`src/rtl/mcu_subsys_mem_arbiter_if.sv`:
```
// Memory handshake bundle (valid/ready/addr/wdata/wstrb/rdata) shared by the
// CPU port, the GNSS DMA port and the SRAM port of the arbiter.
interface mcu_subsys_mem_arbiter_if #(
    parameter int ADDR_W = 32
);
    logic              mem_valid;
    logic              mem_ready;
    logic [ADDR_W-1:0] mem_addr;
    logic [31:0]       mem_wdata;
    logic [3:0]        mem_wstrb;   // 0 means read
    logic [31:0]       mem_rdata;

    // Requester side: issues the access, receives completion and read data.
    modport master (
        output mem_valid,
        output mem_addr,
        output mem_wdata,
        output mem_wstrb,
        input  mem_ready,
        input  mem_rdata
    );

    // Responder side: accepts the access, returns completion and read data.
    modport slave (
        input  mem_valid,
        input  mem_addr,
        input  mem_wdata,
        input  mem_wstrb,
        output mem_ready,
        output mem_rdata
    );
endinterface

```
`src/rtl/mcu_subsys_mem_arbiter.sv`:
```
// Two-master / one-slave arbiter for the MCU subsystem single-port SRAM.
// Master 0 is the CPU, master 1 the GNSS capture DMA. Round-robin between
// contending masters, grant locked until completion, and a slave-response
// timeout that forces completion with ERR_RDATA and suppresses the access.
module mcu_subsys_mem_arbiter #(
    parameter int          ADDR_W         = 32,
    parameter int unsigned TIMEOUT_CYCLES = 16,
    parameter logic [31:0] ERR_RDATA      = 32'hDEAD_BEEF
) (
    input  logic                            clk,
    input  logic                            rst,
    mcu_subsys_mem_arbiter_if.slave         m0,
    mcu_subsys_mem_arbiter_if.slave         m1,
    mcu_subsys_mem_arbiter_if.master        s,
    output logic [1:0]                      grant,
    output logic                            timeout_pulse,
    output logic [7:0]                      timeout_count
);

    typedef enum logic [1:0] {
        IDLE = 2'd0,
        GNT0 = 2'd1,
        GNT1 = 2'd2
    } state_t;

    // Counter only has to reach TIMEOUT_CYCLES-1 before the forced exit.
    localparam int CNT_W = (TIMEOUT_CYCLES > 1) ? $clog2(TIMEOUT_CYCLES) : 1;
    localparam logic [CNT_W-1:0] TO_LAST = CNT_W'(TIMEOUT_CYCLES - 1);
    localparam bit TO_EN = (TIMEOUT_CYCLES != 0);

    state_t            state;
    state_t            state_next;
    logic              prefer_m1;     // round-robin pointer: 1 -> master 1 wins a tie
    logic [CNT_W-1:0]  to_cnt;        // not-ready cycles in the current grant

    // Owner-selected request (zero while idle, which also zeroes the SRAM bus).
    logic              own_valid;
    logic [ADDR_W-1:0] own_addr;
    logic [31:0]       own_wdata;
    logic [3:0]        own_wstrb;

    logic              timeout_hit;
    logic              complete;
    logic              resp_ready;
    logic [31:0]       resp_rdata;

    // Select the granted master's request signals.
    // NOTE: every always_comb output gets a default first so no path leaves it unassigned (no latch).
    always_comb begin
        own_valid = 1'b0;
        own_addr  = '0;
        own_wdata = '0;
        own_wstrb = '0;
        case (state)
            GNT0: begin
                own_valid = m0.mem_valid;
                own_addr  = m0.mem_addr;
                own_wdata = m0.mem_wdata;
                own_wstrb = m0.mem_wstrb;
            end
            GNT1: begin
                own_valid = m1.mem_valid;
                own_addr  = m1.mem_addr;
                own_wdata = m1.mem_wdata;
                own_wstrb = m1.mem_wstrb;
            end
            default: ;
        endcase
    end

    // A real slave ready always beats the timeout in the same cycle.
    assign timeout_hit = TO_EN && own_valid && !s.mem_ready && (to_cnt == TO_LAST);
    assign complete    = own_valid && (s.mem_ready || timeout_hit);
    assign resp_ready  = complete;
    assign resp_rdata  = timeout_hit ? ERR_RDATA : s.mem_rdata;

    // Slave side: pass the owner's request through, but withhold it on a
    // forced completion so a timed-out write never lands.
    assign s.mem_valid = own_valid && !timeout_hit;
    assign s.mem_addr  = own_addr;
    assign s.mem_wdata = own_wdata;
    assign s.mem_wstrb = own_wstrb;

    // Master side: only the owner sees completion and read data.
    assign m0.mem_ready = (state == GNT0) && resp_ready;
    assign m0.mem_rdata = (state == GNT0) ? resp_rdata : 32'h0;
    assign m1.mem_ready = (state == GNT1) && resp_ready;
    assign m1.mem_rdata = (state == GNT1) ? resp_rdata : 32'h0;

    assign grant         = {state == GNT1, state == GNT0};
    assign timeout_pulse = timeout_hit;

    // Next-state: arbitrate from IDLE, hold the grant until completion or abandon.
    always_comb begin
        state_next = state;
        case (state)
            IDLE: begin
                if (m0.mem_valid && m1.mem_valid) begin
                    state_next = prefer_m1 ? GNT1 : GNT0;
                end else if (m0.mem_valid) begin
                    state_next = GNT0;
                end else if (m1.mem_valid) begin
                    state_next = GNT1;
                end
            end
            GNT0, GNT1: begin
                // Dropped valid (abandon) or completion both return to IDLE.
                if (!own_valid || complete) begin
                    state_next = IDLE;
                end
            end
            default: state_next = IDLE;
        endcase
    end

    // State, pointer, timeout counter and saturating timeout statistics.
    // NOTE: sequential state uses non-blocking assignments so all registers update from pre-edge values.
    always_ff @(posedge clk) begin
        if (rst) begin
            state         <= IDLE;
            prefer_m1     <= 1'b0;
            to_cnt        <= '0;
            timeout_count <= 8'd0;
        end else begin
            state <= state_next;

            // Cleared while idle, so every grant starts counting from zero.
            if (state == IDLE) begin
                to_cnt <= '0;
            end else if (!s.mem_ready) begin
                to_cnt <= to_cnt + 1'b1;
            end

            // Any completion (normal or forced) hands preference to the other master;
            // an abandoned request leaves the pointer alone.
            if (complete) begin
                prefer_m1 <= (state == GNT0);
            end

            if (timeout_hit && (timeout_count != 8'hFF)) begin
                timeout_count <= timeout_count + 8'd1;
            end
        end
    end

endmodule

```
`src/flat_wrapper.sv`:
```
// flat-port wrapper written by rule: the top's interface ports become plain ports
module mcu_subsys_mem_arbiter_flat 
#(
    parameter int          ADDR_W         = 32,
    parameter int unsigned TIMEOUT_CYCLES = 16,
    parameter logic [31:0] ERR_RDATA      = 32'hDEAD_BEEF
)
  (clk, rst, grant, timeout_pulse, timeout_count, m0_mem_valid, m0_mem_addr, m0_mem_wdata, m0_mem_wstrb, m0_mem_ready, m0_mem_rdata, m1_mem_valid, m1_mem_addr, m1_mem_wdata, m1_mem_wstrb, m1_mem_ready, m1_mem_rdata, s_mem_valid, s_mem_addr, s_mem_wdata, s_mem_wstrb, s_mem_ready, s_mem_rdata);
  mcu_subsys_mem_arbiter_if #(.ADDR_W(ADDR_W)) m0_i ();
  mcu_subsys_mem_arbiter_if #(.ADDR_W(ADDR_W)) m1_i ();
  mcu_subsys_mem_arbiter_if #(.ADDR_W(ADDR_W)) s_i ();
  input  logic clk;
  input  logic rst;
  output logic [1:0] grant;
  output logic timeout_pulse;
  output logic [7:0] timeout_count;
  input wire logic [$bits(m0_i.mem_valid)-1:0] m0_mem_valid;
  input wire logic [$bits(m0_i.mem_addr)-1:0] m0_mem_addr;
  input wire logic [$bits(m0_i.mem_wdata)-1:0] m0_mem_wdata;
  input wire logic [$bits(m0_i.mem_wstrb)-1:0] m0_mem_wstrb;
  output wire logic [$bits(m0_i.mem_ready)-1:0] m0_mem_ready;
  output wire logic [$bits(m0_i.mem_rdata)-1:0] m0_mem_rdata;
  input wire logic [$bits(m1_i.mem_valid)-1:0] m1_mem_valid;
  input wire logic [$bits(m1_i.mem_addr)-1:0] m1_mem_addr;
  input wire logic [$bits(m1_i.mem_wdata)-1:0] m1_mem_wdata;
  input wire logic [$bits(m1_i.mem_wstrb)-1:0] m1_mem_wstrb;
  output wire logic [$bits(m1_i.mem_ready)-1:0] m1_mem_ready;
  output wire logic [$bits(m1_i.mem_rdata)-1:0] m1_mem_rdata;
  output wire logic [$bits(s_i.mem_valid)-1:0] s_mem_valid;
  output wire logic [$bits(s_i.mem_addr)-1:0] s_mem_addr;
  output wire logic [$bits(s_i.mem_wdata)-1:0] s_mem_wdata;
  output wire logic [$bits(s_i.mem_wstrb)-1:0] s_mem_wstrb;
  input wire logic [$bits(s_i.mem_ready)-1:0] s_mem_ready;
  input wire logic [$bits(s_i.mem_rdata)-1:0] s_mem_rdata;
  assign m0_i.mem_valid = m0_mem_valid;
  assign m0_i.mem_addr = m0_mem_addr;
  assign m0_i.mem_wdata = m0_mem_wdata;
  assign m0_i.mem_wstrb = m0_mem_wstrb;
  assign m0_mem_ready = m0_i.mem_ready;
  assign m0_mem_rdata = m0_i.mem_rdata;
  assign m1_i.mem_valid = m1_mem_valid;
  assign m1_i.mem_addr = m1_mem_addr;
  assign m1_i.mem_wdata = m1_mem_wdata;
  assign m1_i.mem_wstrb = m1_mem_wstrb;
  assign m1_mem_ready = m1_i.mem_ready;
  assign m1_mem_rdata = m1_i.mem_rdata;
  assign s_mem_valid = s_i.mem_valid;
  assign s_mem_addr = s_i.mem_addr;
  assign s_mem_wdata = s_i.mem_wdata;
  assign s_mem_wstrb = s_i.mem_wstrb;
  assign s_i.mem_ready = s_mem_ready;
  assign s_i.mem_rdata = s_mem_rdata;
  mcu_subsys_mem_arbiter #(.ADDR_W(ADDR_W), .TIMEOUT_CYCLES(TIMEOUT_CYCLES), .ERR_RDATA(ERR_RDATA)) u_core (.clk(clk), .rst(rst), .m0(m0_i), .m1(m1_i), .s(s_i), .grant(grant), .timeout_pulse(timeout_pulse), .timeout_count(timeout_count));
endmodule
```
`config.mk`:
```
export PLATFORM = asap7
export DESIGN_NAME = mcu_subsys_mem_arbiter_flat
export DESIGN_NICKNAME = d
export VERILOG_FILES = /design/src/rtl/mcu_subsys_mem_arbiter_if.sv /design/src/rtl/mcu_subsys_mem_arbiter.sv /design/src/flat_wrapper.sv
export SDC_FILE = /design/constraint.sdc
export NUM_CORES = 1
export LEC_CHECK = 0
export BUFFER_PORTS_ARGS = -buffer_cell BUFx4_ASAP7_75t_R
export CAP_MARGIN = 10
export CORE_MARGIN = 1.2
export CORE_UTILIZATION = 28
export CORNER = BC
export CTS_BUF_LIST = BUFx2_ASAP7_75t_R
export DETAILED_ROUTE_END_ITERATION = 16
export GPL_ROUTABILITY_DRIVEN = 0
export PLACE_DENSITY = 0.75
export SYNTH_ARGS = -nofsm -noshare
export SYNTH_HDL_FRONTEND = slang
export SYNTH_SLANG_ARGS = --single-unit
```
`constraint.sdc`:
```
# times in ps, capacitances in fF
create_clock -name clk -period 235 [get_ports clk]
set_clock_uncertainty 10 [all_clocks]
set_input_delay 58.75 -clock clk [delete_from_list [all_inputs] [get_ports clk]]
set_output_delay 58.75 -clock clk [all_outputs]
set_load 1 [all_outputs]
```
# Yosys cells after proc, flatten, opt, wreduce, memory -nomap -nowiden
# Index checks and enable logic that the tools add are counted.
dict set report word_totals {
  reg_bits 15
  in_bits 173
  output_inout_bits 146
  word_cells 42
}
dict set report op_classes {
  n_addsub 2
  eq_ne 6
  n_mux 13
  n_reduce_logical 17
}
# op count
set ops {}
lappend ops {{32-bit case mux with 2 select lines} 2}
lappend ops {{32-bit 2-to-1 mux} 3}
lappend ops {{2-bit 2-to-1 mux} 5}
lappend ops {{8-bit by 1-bit adder with 8-bit output, second input constant} 1}
lappend ops {{1-bit logical AND} 8}
lappend ops {{8-bit inequality test, second input constant} 1}
lappend ops {{4-bit case mux with 2 select lines} 1}
lappend ops {{4-bit by 1-bit adder with 4-bit output, second input constant} 1}
lappend ops {{4-bit equality test, second input constant} 1}
lappend ops {{4-bit by 3-bit inequality test with 1-bit output, second input constant} 1}
lappend ops {{2-bit case mux with 2 select lines} 1}
lappend ops {{2-bit OR reduction} 2}
lappend ops {{1-bit zero test} 3}
lappend ops {{2-bit by 1-bit equality test with 1-bit output, second input constant} 1}
lappend ops {{2-bit equality test, second input constant} 1}
lappend ops {{2-bit zero test} 1}
lappend ops {{1-bit logical OR} 2}
lappend ops {{2-bit by 1-bit inequality test with 1-bit output, second input constant} 1}
lappend ops {{1-bit case mux with 2 select lines} 1}
lappend ops {{2-bit AND reduction} 1}

# Longest topological paths before layout
dict set report depth {
  word_depth 9
  depth_mapped 7
  mapped_depth_nobuf 5
}

# Worst setup path before layout
# OpenSTA, ideal clock, no wires.
dict set report synth_path {
  path_type {input-to-output}
  from {in s_mem_ready}
  to {out m0_mem_rdata[14]}
  t_arrival_ps 190.9
  t_required_ps 166.2
  slack_ps -24.7
  stages 6
  path_buffers 2
  cell_sequence {OR4x1 -> NOR2x1 -> OAI21x1 -> BUFx2 -> BUFx2 -> AND3x1}
}
dict set report synth_via {
  elab_chain_cells 5
}
# item line_no
set synth_lines {}
lappend synth_lines {{start: declaration} flat_wrapper.sv:33} ;# input wire logic [$bits(s_i.mem_ready)-1:0] s_mem_ready;
lappend synth_lines {{1-bit zero test} mcu_subsys_mem_arbiter.sv:72} ;# assign timeout_hit = TO_EN && own_valid && !s.mem_ready && (to_cnt == TO_LAST);
lappend synth_lines {{1-bit logical AND (2 in a row)} mcu_subsys_mem_arbiter.sv:72}
lappend synth_lines {{32-bit 2-to-1 mux} mcu_subsys_mem_arbiter.sv:75} ;# assign resp_rdata = timeout_hit ? ERR_RDATA : s.mem_rdata;
lappend synth_lines {{32-bit 2-to-1 mux} mcu_subsys_mem_arbiter.sv:86} ;# assign m0.mem_rdata = (state == GNT0) ? resp_rdata : 32'h0;
lappend synth_lines {{end: declaration} flat_wrapper.sv:22} ;# output wire logic [$bits(m0_i.mem_rdata)-1:0] m0_mem_rdata;
# No other way between the ends.

# Worst setup path in the final report
dict set report layout_path {
  from {in s_mem_ready}
  to {out m1_mem_rdata[2]}
}
dict set report layout_via {
  elab_chain_cells 5
}
# item line_no
set layout_lines {}
lappend layout_lines {{1-bit zero test} mcu_subsys_mem_arbiter.sv:72}
lappend layout_lines {{1-bit logical AND (2 in a row)} mcu_subsys_mem_arbiter.sv:72}
lappend layout_lines {{32-bit 2-to-1 mux} mcu_subsys_mem_arbiter.sv:75}
lappend layout_lines {{32-bit 2-to-1 mux} mcu_subsys_mem_arbiter.sv:88} ;# assign m1.mem_rdata = (state == GNT1) ? resp_rdata : 32'h0;
lappend layout_lines {{end: declaration} flat_wrapper.sv:28} ;# output wire logic [$bits(m1_i.mem_rdata)-1:0] m1_mem_rdata;
# No other way between the ends.

==> flow_results.xml <==
<?xml version="1.0" encoding="UTF-8"?>
<metrics>
  <group name="grt">
    <metric name="grt_start_max_net_pins" unit="">21</metric>
    <metric name="track_usage" unit="%">14.6</metric>
    <metric name="grt_pass1_vias" unit="">4445</metric>
    <metric name="grt_remaining_overflow" unit="">0</metric>
    <metric name="first_pass_grt_wire_length" unit="um">2750</metric>
  </group>
  <group name="logic_synthesis">
    <metric name="post-synth-top-area-fraction" unit="%">31.1</metric>
    <metric name="mean_instance_size_in_the_synthesized_netlist" unit="um^2">0.113</metric>
    <metric name="synthTopCellsByArea" unit="">AO22x1_ASAP7_75t_R, OA21x2_ASAP7_75t_R, DFFHQNx1_ASAP7_75t_R</metric>
    <metric name="syn_area" unit="um^2">28.7</metric>
    <metric name="post_synth_num_cell_types" unit="">26</metric>
    <metric name="syn-instance-count" unit="">254</metric>
    <metric name="yosys_most_used_dff" unit="">DFFHQNx1_ASAP7_75t_R</metric>
    <metric name="synth_seq_cells" unit="">15</metric>
    <metric name="yosysWarningCount" unit="">1</metric>
    <metric name="ys_top_cells_by_count" unit="">AO22x1_ASAP7_75t_R, OA21x2_ASAP7_75t_R, BUFx2_ASAP7_75t_R</metric>
    <metric name="synth.largest_area_cell" unit="">AO22x1_ASAP7_75t_R</metric>
    <metric name="async_flop_share" unit="%">0</metric>
    <metric name="ys_seq_area_share" unit="%">15.2</metric>
    <metric name="synth.most_common_cell" unit="">AO22x1_ASAP7_75t_R</metric>
    <metric name="synthesis.nets" unit="">427</metric>
  </group>
  <group name="worst_setup_path">
    <metric name="timing.critical_path.cells" unit="">BUFx4, OR4x1, NOR2x1, OAI21x1, INVx3, BUFx3, OA21x2, BUFx6f</metric>
    <metric name="ff2ff_setup_slack" unit="ps">24</metric>
    <metric name="critical_path_buf_inv_count" unit="">4</metric>
    <metric name="worst-r2r-cell-count" unit="">8</metric>
    <metric name="critical-path-top-delay-family" unit="">buffers and inverters</metric>
    <metric name="setup.worst_path.end_class" unit="">output port</metric>
    <metric name="critical_path_peak_fanout" unit="">7</metric>
    <metric name="r2r-start" unit="">u_core.to_cnt[1]</metric>
    <metric name="worstPathArrival" unit="ps">205</metric>
    <metric name="worst_path_max_delay_cell" unit="">OR4x1_ASAP7_75t_R</metric>
    <metric name="critical_path.reg2reg.endpoint" unit="">u_core.timeout_count[5]</metric>
    <metric name="cp_data_required_time" unit="ps">166</metric>
    <metric name="timing.setup.critical_path_class" unit="">in -&gt; out</metric>
    <metric name="crit_path_start_kind" unit="">input pin</metric>
    <metric name="worst_path_largest_cell_delay" unit="ps">30</metric>
  </group>
  <group name="placed_design">
    <metric name="dpl.cell_count" unit="">637</metric>
    <metric name="place_hpwl" unit="um">1510</metric>
    <metric name="placement.io_buffers" unit="">318</metric>
  </group>
  <group name="layout">
    <metric name="diodes" unit="">0</metric>
    <metric name="layout.nets" unit="">799</metric>
    <metric name="flow.area_growth_from_synthesis" unit="%">180</metric>
    <metric name="layout.cells.non_filler" unit="">697</metric>
    <metric name="post_route_cells_drive_above_1_share" unit="%">86.1</metric>
  </group>
  <group name="clock_network">
    <metric name="cts_root_buffer" unit="">BUFx2_ASAP7_75t_R</metric>
    <metric name="clkTransAtPathRegs" unit="ps">22</metric>
    <metric name="tritoncts" unit="">built</metric>
    <metric name="cts_buffer_depth" unit="">2</metric>
    <metric name="clk-insertion-delay-late" unit="ps">33</metric>
    <metric name="clkSinkCount" unit="">15</metric>
    <metric name="cts_max_level" unit="">1</metric>
    <metric name="cts_made_buffers" unit="">3</metric>
  </group>
  <group name="detailed_routing">
    <metric name="antenna_violating_nets_post_route" unit="">0</metric>
    <metric name="detail_route.iter0.violations" unit="">100</metric>
    <metric name="vias" unit="">4905</metric>
    <metric name="finalWirelength" unit="um">2210</metric>
    <metric name="detail_route.drc_violations" unit="">0</metric>
    <metric name="drt_pre_antenna_iters" unit="">4</metric>
    <metric name="wire_per_inst" unit="um">3.17</metric>
    <metric name="detail_route.vias_per_cell" unit="">7.04</metric>
  </group>
  <group name="sta">
    <metric name="setup_total_negative_slack" unit="ps">-3772</metric>
    <metric name="max_clock_freq" unit="MHz">3660</metric>
    <metric name="maxSlewViolCount" unit="">0</metric>
    <metric name="timing_worst_slew_pin_value" unit="ps">57.1</metric>
    <metric name="slack_of_the_critical_path" unit="ps">-38.6</metric>
    <metric name="final_min_period_over_clock_period" unit="%">116</metric>
    <metric name="setup_violations" unit="">137</metric>
    <metric name="finalHoldViolations" unit="">0</metric>
    <metric name="relSlewSlack" unit="%">82.2</metric>
    <metric name="rsz0062_at_grt" unit="">yes</metric>
    <metric name="min_clock_period_post_route" unit="ps">274</metric>
  </group>
  <group name="power">
    <metric name="vdd_ir_drop_max" unit="V">0.00256</metric>
    <metric name="total_leakage_power" unit="uW">0.0718</metric>
    <metric name="power-per-cell-area" unit="nW/um^2">7290</metric>
  </group>
  <group name="min_path">
    <metric name="worst_hold_stages" unit="">2</metric>
    <metric name="hp-start" unit="">rst</metric>
    <metric name="worst_min_delay_path_class" unit="">in -&gt; reg</metric>
    <metric name="min_delay_worst_endpoint" unit="">u_core.timeout_count[7]</metric>
  </group>
  <group name="floorplanning">
    <metric name="fp-row-count" unit="">36</metric>
    <metric name="initial_core_util" unit="%">29.4</metric>
    <metric name="core_area" unit="um^2">97.6</metric>
    <metric name="dieArea" unit="um^2">157</metric>
    <metric name="chipHeight" unit="um">12.5</metric>
    <metric name="fp.dieW" unit="um">12.5</metric>
    <metric name="num_io_pins" unit="">319</metric>
  </group>
  <group name="run_status">
    <metric name="run_status" unit="">finished with violations</metric>
    <metric name="violations" unit="">setup timing</metric>
  </group>
  <group name="flow_run">
    <metric name="maxCapViolCount" unit="">0</metric>
  </group>
</metrics>
-- repair_timing --
item                       in CTS  in global routing
resized for setup             276                166
pin swaps                      34                 19
hold buffers                    0                  0
setup endpoints to repair     138                138
gates cloned                   23                 12
setup buffers                  21                 12
-- metrics by stage --
step | hold WS, ps | util, % | total power (uW) | worst slack [ps] | cell area (um^2)
floorplan | 27.0 | - | 187 | -14.4 | 29.1
global placement | 28.4 | 65.0 | 391 | -32.2 | 63.5
detailed placement | 28.6 | 65.0 | 392 | -34.7 | 63.5
CTS | 24.0 | 76.7 | 532 | -36.5 | 74.9
global route | 23.2 | 82.4 | 599 | -43.5 | 80.5
finish | 23.7 | 82.4 | 586 | -38.6 | 80.5
-- worst max path at each step --
stage | startpoint | cells past startpoint | slack, ps | to
2_1_floorplan | s_mem_ready | 7 | -14 | m0_mem_rdata[18]
3_3_place_gp | s_mem_ready | 8 | -32 | m0_mem_rdata[25]
3_5_place_dp | s_mem_ready | 8 | -35 | m0_mem_rdata[25]
4_1_cts | u_core.to_cnt[2] | 7 | -37 | m1_mem_rdata[16]
5_1_grt | u_core.to_cnt[1] | 7 | -44 | m1_mem_rdata[2]
6_report | s_mem_ready | 8 | -39 | m1_mem_rdata[2]
-- cell families after synthesis --
group	share of synthesized area (%)
AND/OR/NAND/NOR	18.3
AO/OA/AOI/OAI	54.8
buffers and inverters	10.6
XOR/XNOR	1.12
flip-flops	15.2
-- registers in the layout, summed over array words and instances (netlist names) --
name                  cells
u_core.timeout_count      8
u_core.state              2
u_core.prefer_m1          1
u_core.to_cnt             4
-- layout by cell type, fill, tap and decap left out, types with 2 or more instances in the layout --
cell                  Yosys  layout
AND2x4_ASAP7_75t_R        1       4
AND3x1_ASAP7_75t_R       27      25
AND3x4_ASAP7_75t_R        0       2
AND4x1_ASAP7_75t_R        2       2
AND5x1_ASAP7_75t_R        2       2
AO21x1_ASAP7_75t_R        4       4
AO22x2_ASAP7_75t_R        0      68
AOI21x1_ASAP7_75t_R       2       2
BUFx12f_ASAP7_75t_R       0      20
BUFx2_ASAP7_75t_R        28       4
BUFx3_ASAP7_75t_R         2      21
BUFx4_ASAP7_75t_R         0     188
BUFx4f_ASAP7_75t_R        0      23
BUFx6f_ASAP7_75t_R        1     144
DFFHQNx1_ASAP7_75t_R     15      15
INVx1_ASAP7_75t_R        14      13
INVx2_ASAP7_75t_R         1       2
NAND2x1_ASAP7_75t_R       4       4
NOR2x1_ASAP7_75t_R        3       3
OA211x2_ASAP7_75t_R       4       4
OA21x2_ASAP7_75t_R       50      50
OAI21x1_ASAP7_75t_R       5       5
OR3x1_ASAP7_75t_R         6       6
OR4x1_ASAP7_75t_R         4       4
OR5x1_ASAP7_75t_R         2       2
-- area by class of cell --
class	instances	area, um^2
Tap cell	72	2.10
Timing Repair Buffer	397	50.0
Clock buffer	3	0.219
Clock inverter	1	0.0583
Fill cell	392	17.2
Inverter	15	0.700
Multi-Input combinational cell	194	23.0
Sequential cell	15	4.37
-- per-layer routing --
| layer | GRT usage (%) | routed length [um] | vias to the layer above | share of wire, % |
|---|---|---|---|---|
| M7 | 0 | 0 | - | 0 |
| M6 | 0 | 0 | 0 | 0 |
| M5 | 6.82 | 223 | 0 | 10 |
| M4 | 8.35 | 338 | 204 | 15 |
| M3 | 30.1 | 998 | 552 | 45 |
| M2 | 26.1 | 648 | 2428 | 29 |
| M1 | - | - | 1721 | - |
-- worst reg2reg max path, stage delays in order (launching register included) --
cell and delay (ps):
DFFHQNx1_ASAP7_75t_R 41, OR4x1_ASAP7_75t_R 32, NOR2x1_ASAP7_75t_R 13, OAI21x1_ASAP7_75t_R 15
BUFx3_ASAP7_75t_R 20, BUFx6f_ASAP7_75t_R 15, BUFx3_ASAP7_75t_R 18, OR4x1_ASAP7_75t_R 30
AO21x2_ASAP7_75t_R 19
-- power breakdown --
| part | internal (uW) | total (uW) | switching (uW) |
|---|---|---|---|
| Combinational | 308 | 436 | 128 |
| Clock | 18.7 | 52.0 | 33.3 |
| Sequential | 97.2 | 98.2 | 1.01 |
(Power assumes the default switching activity.)
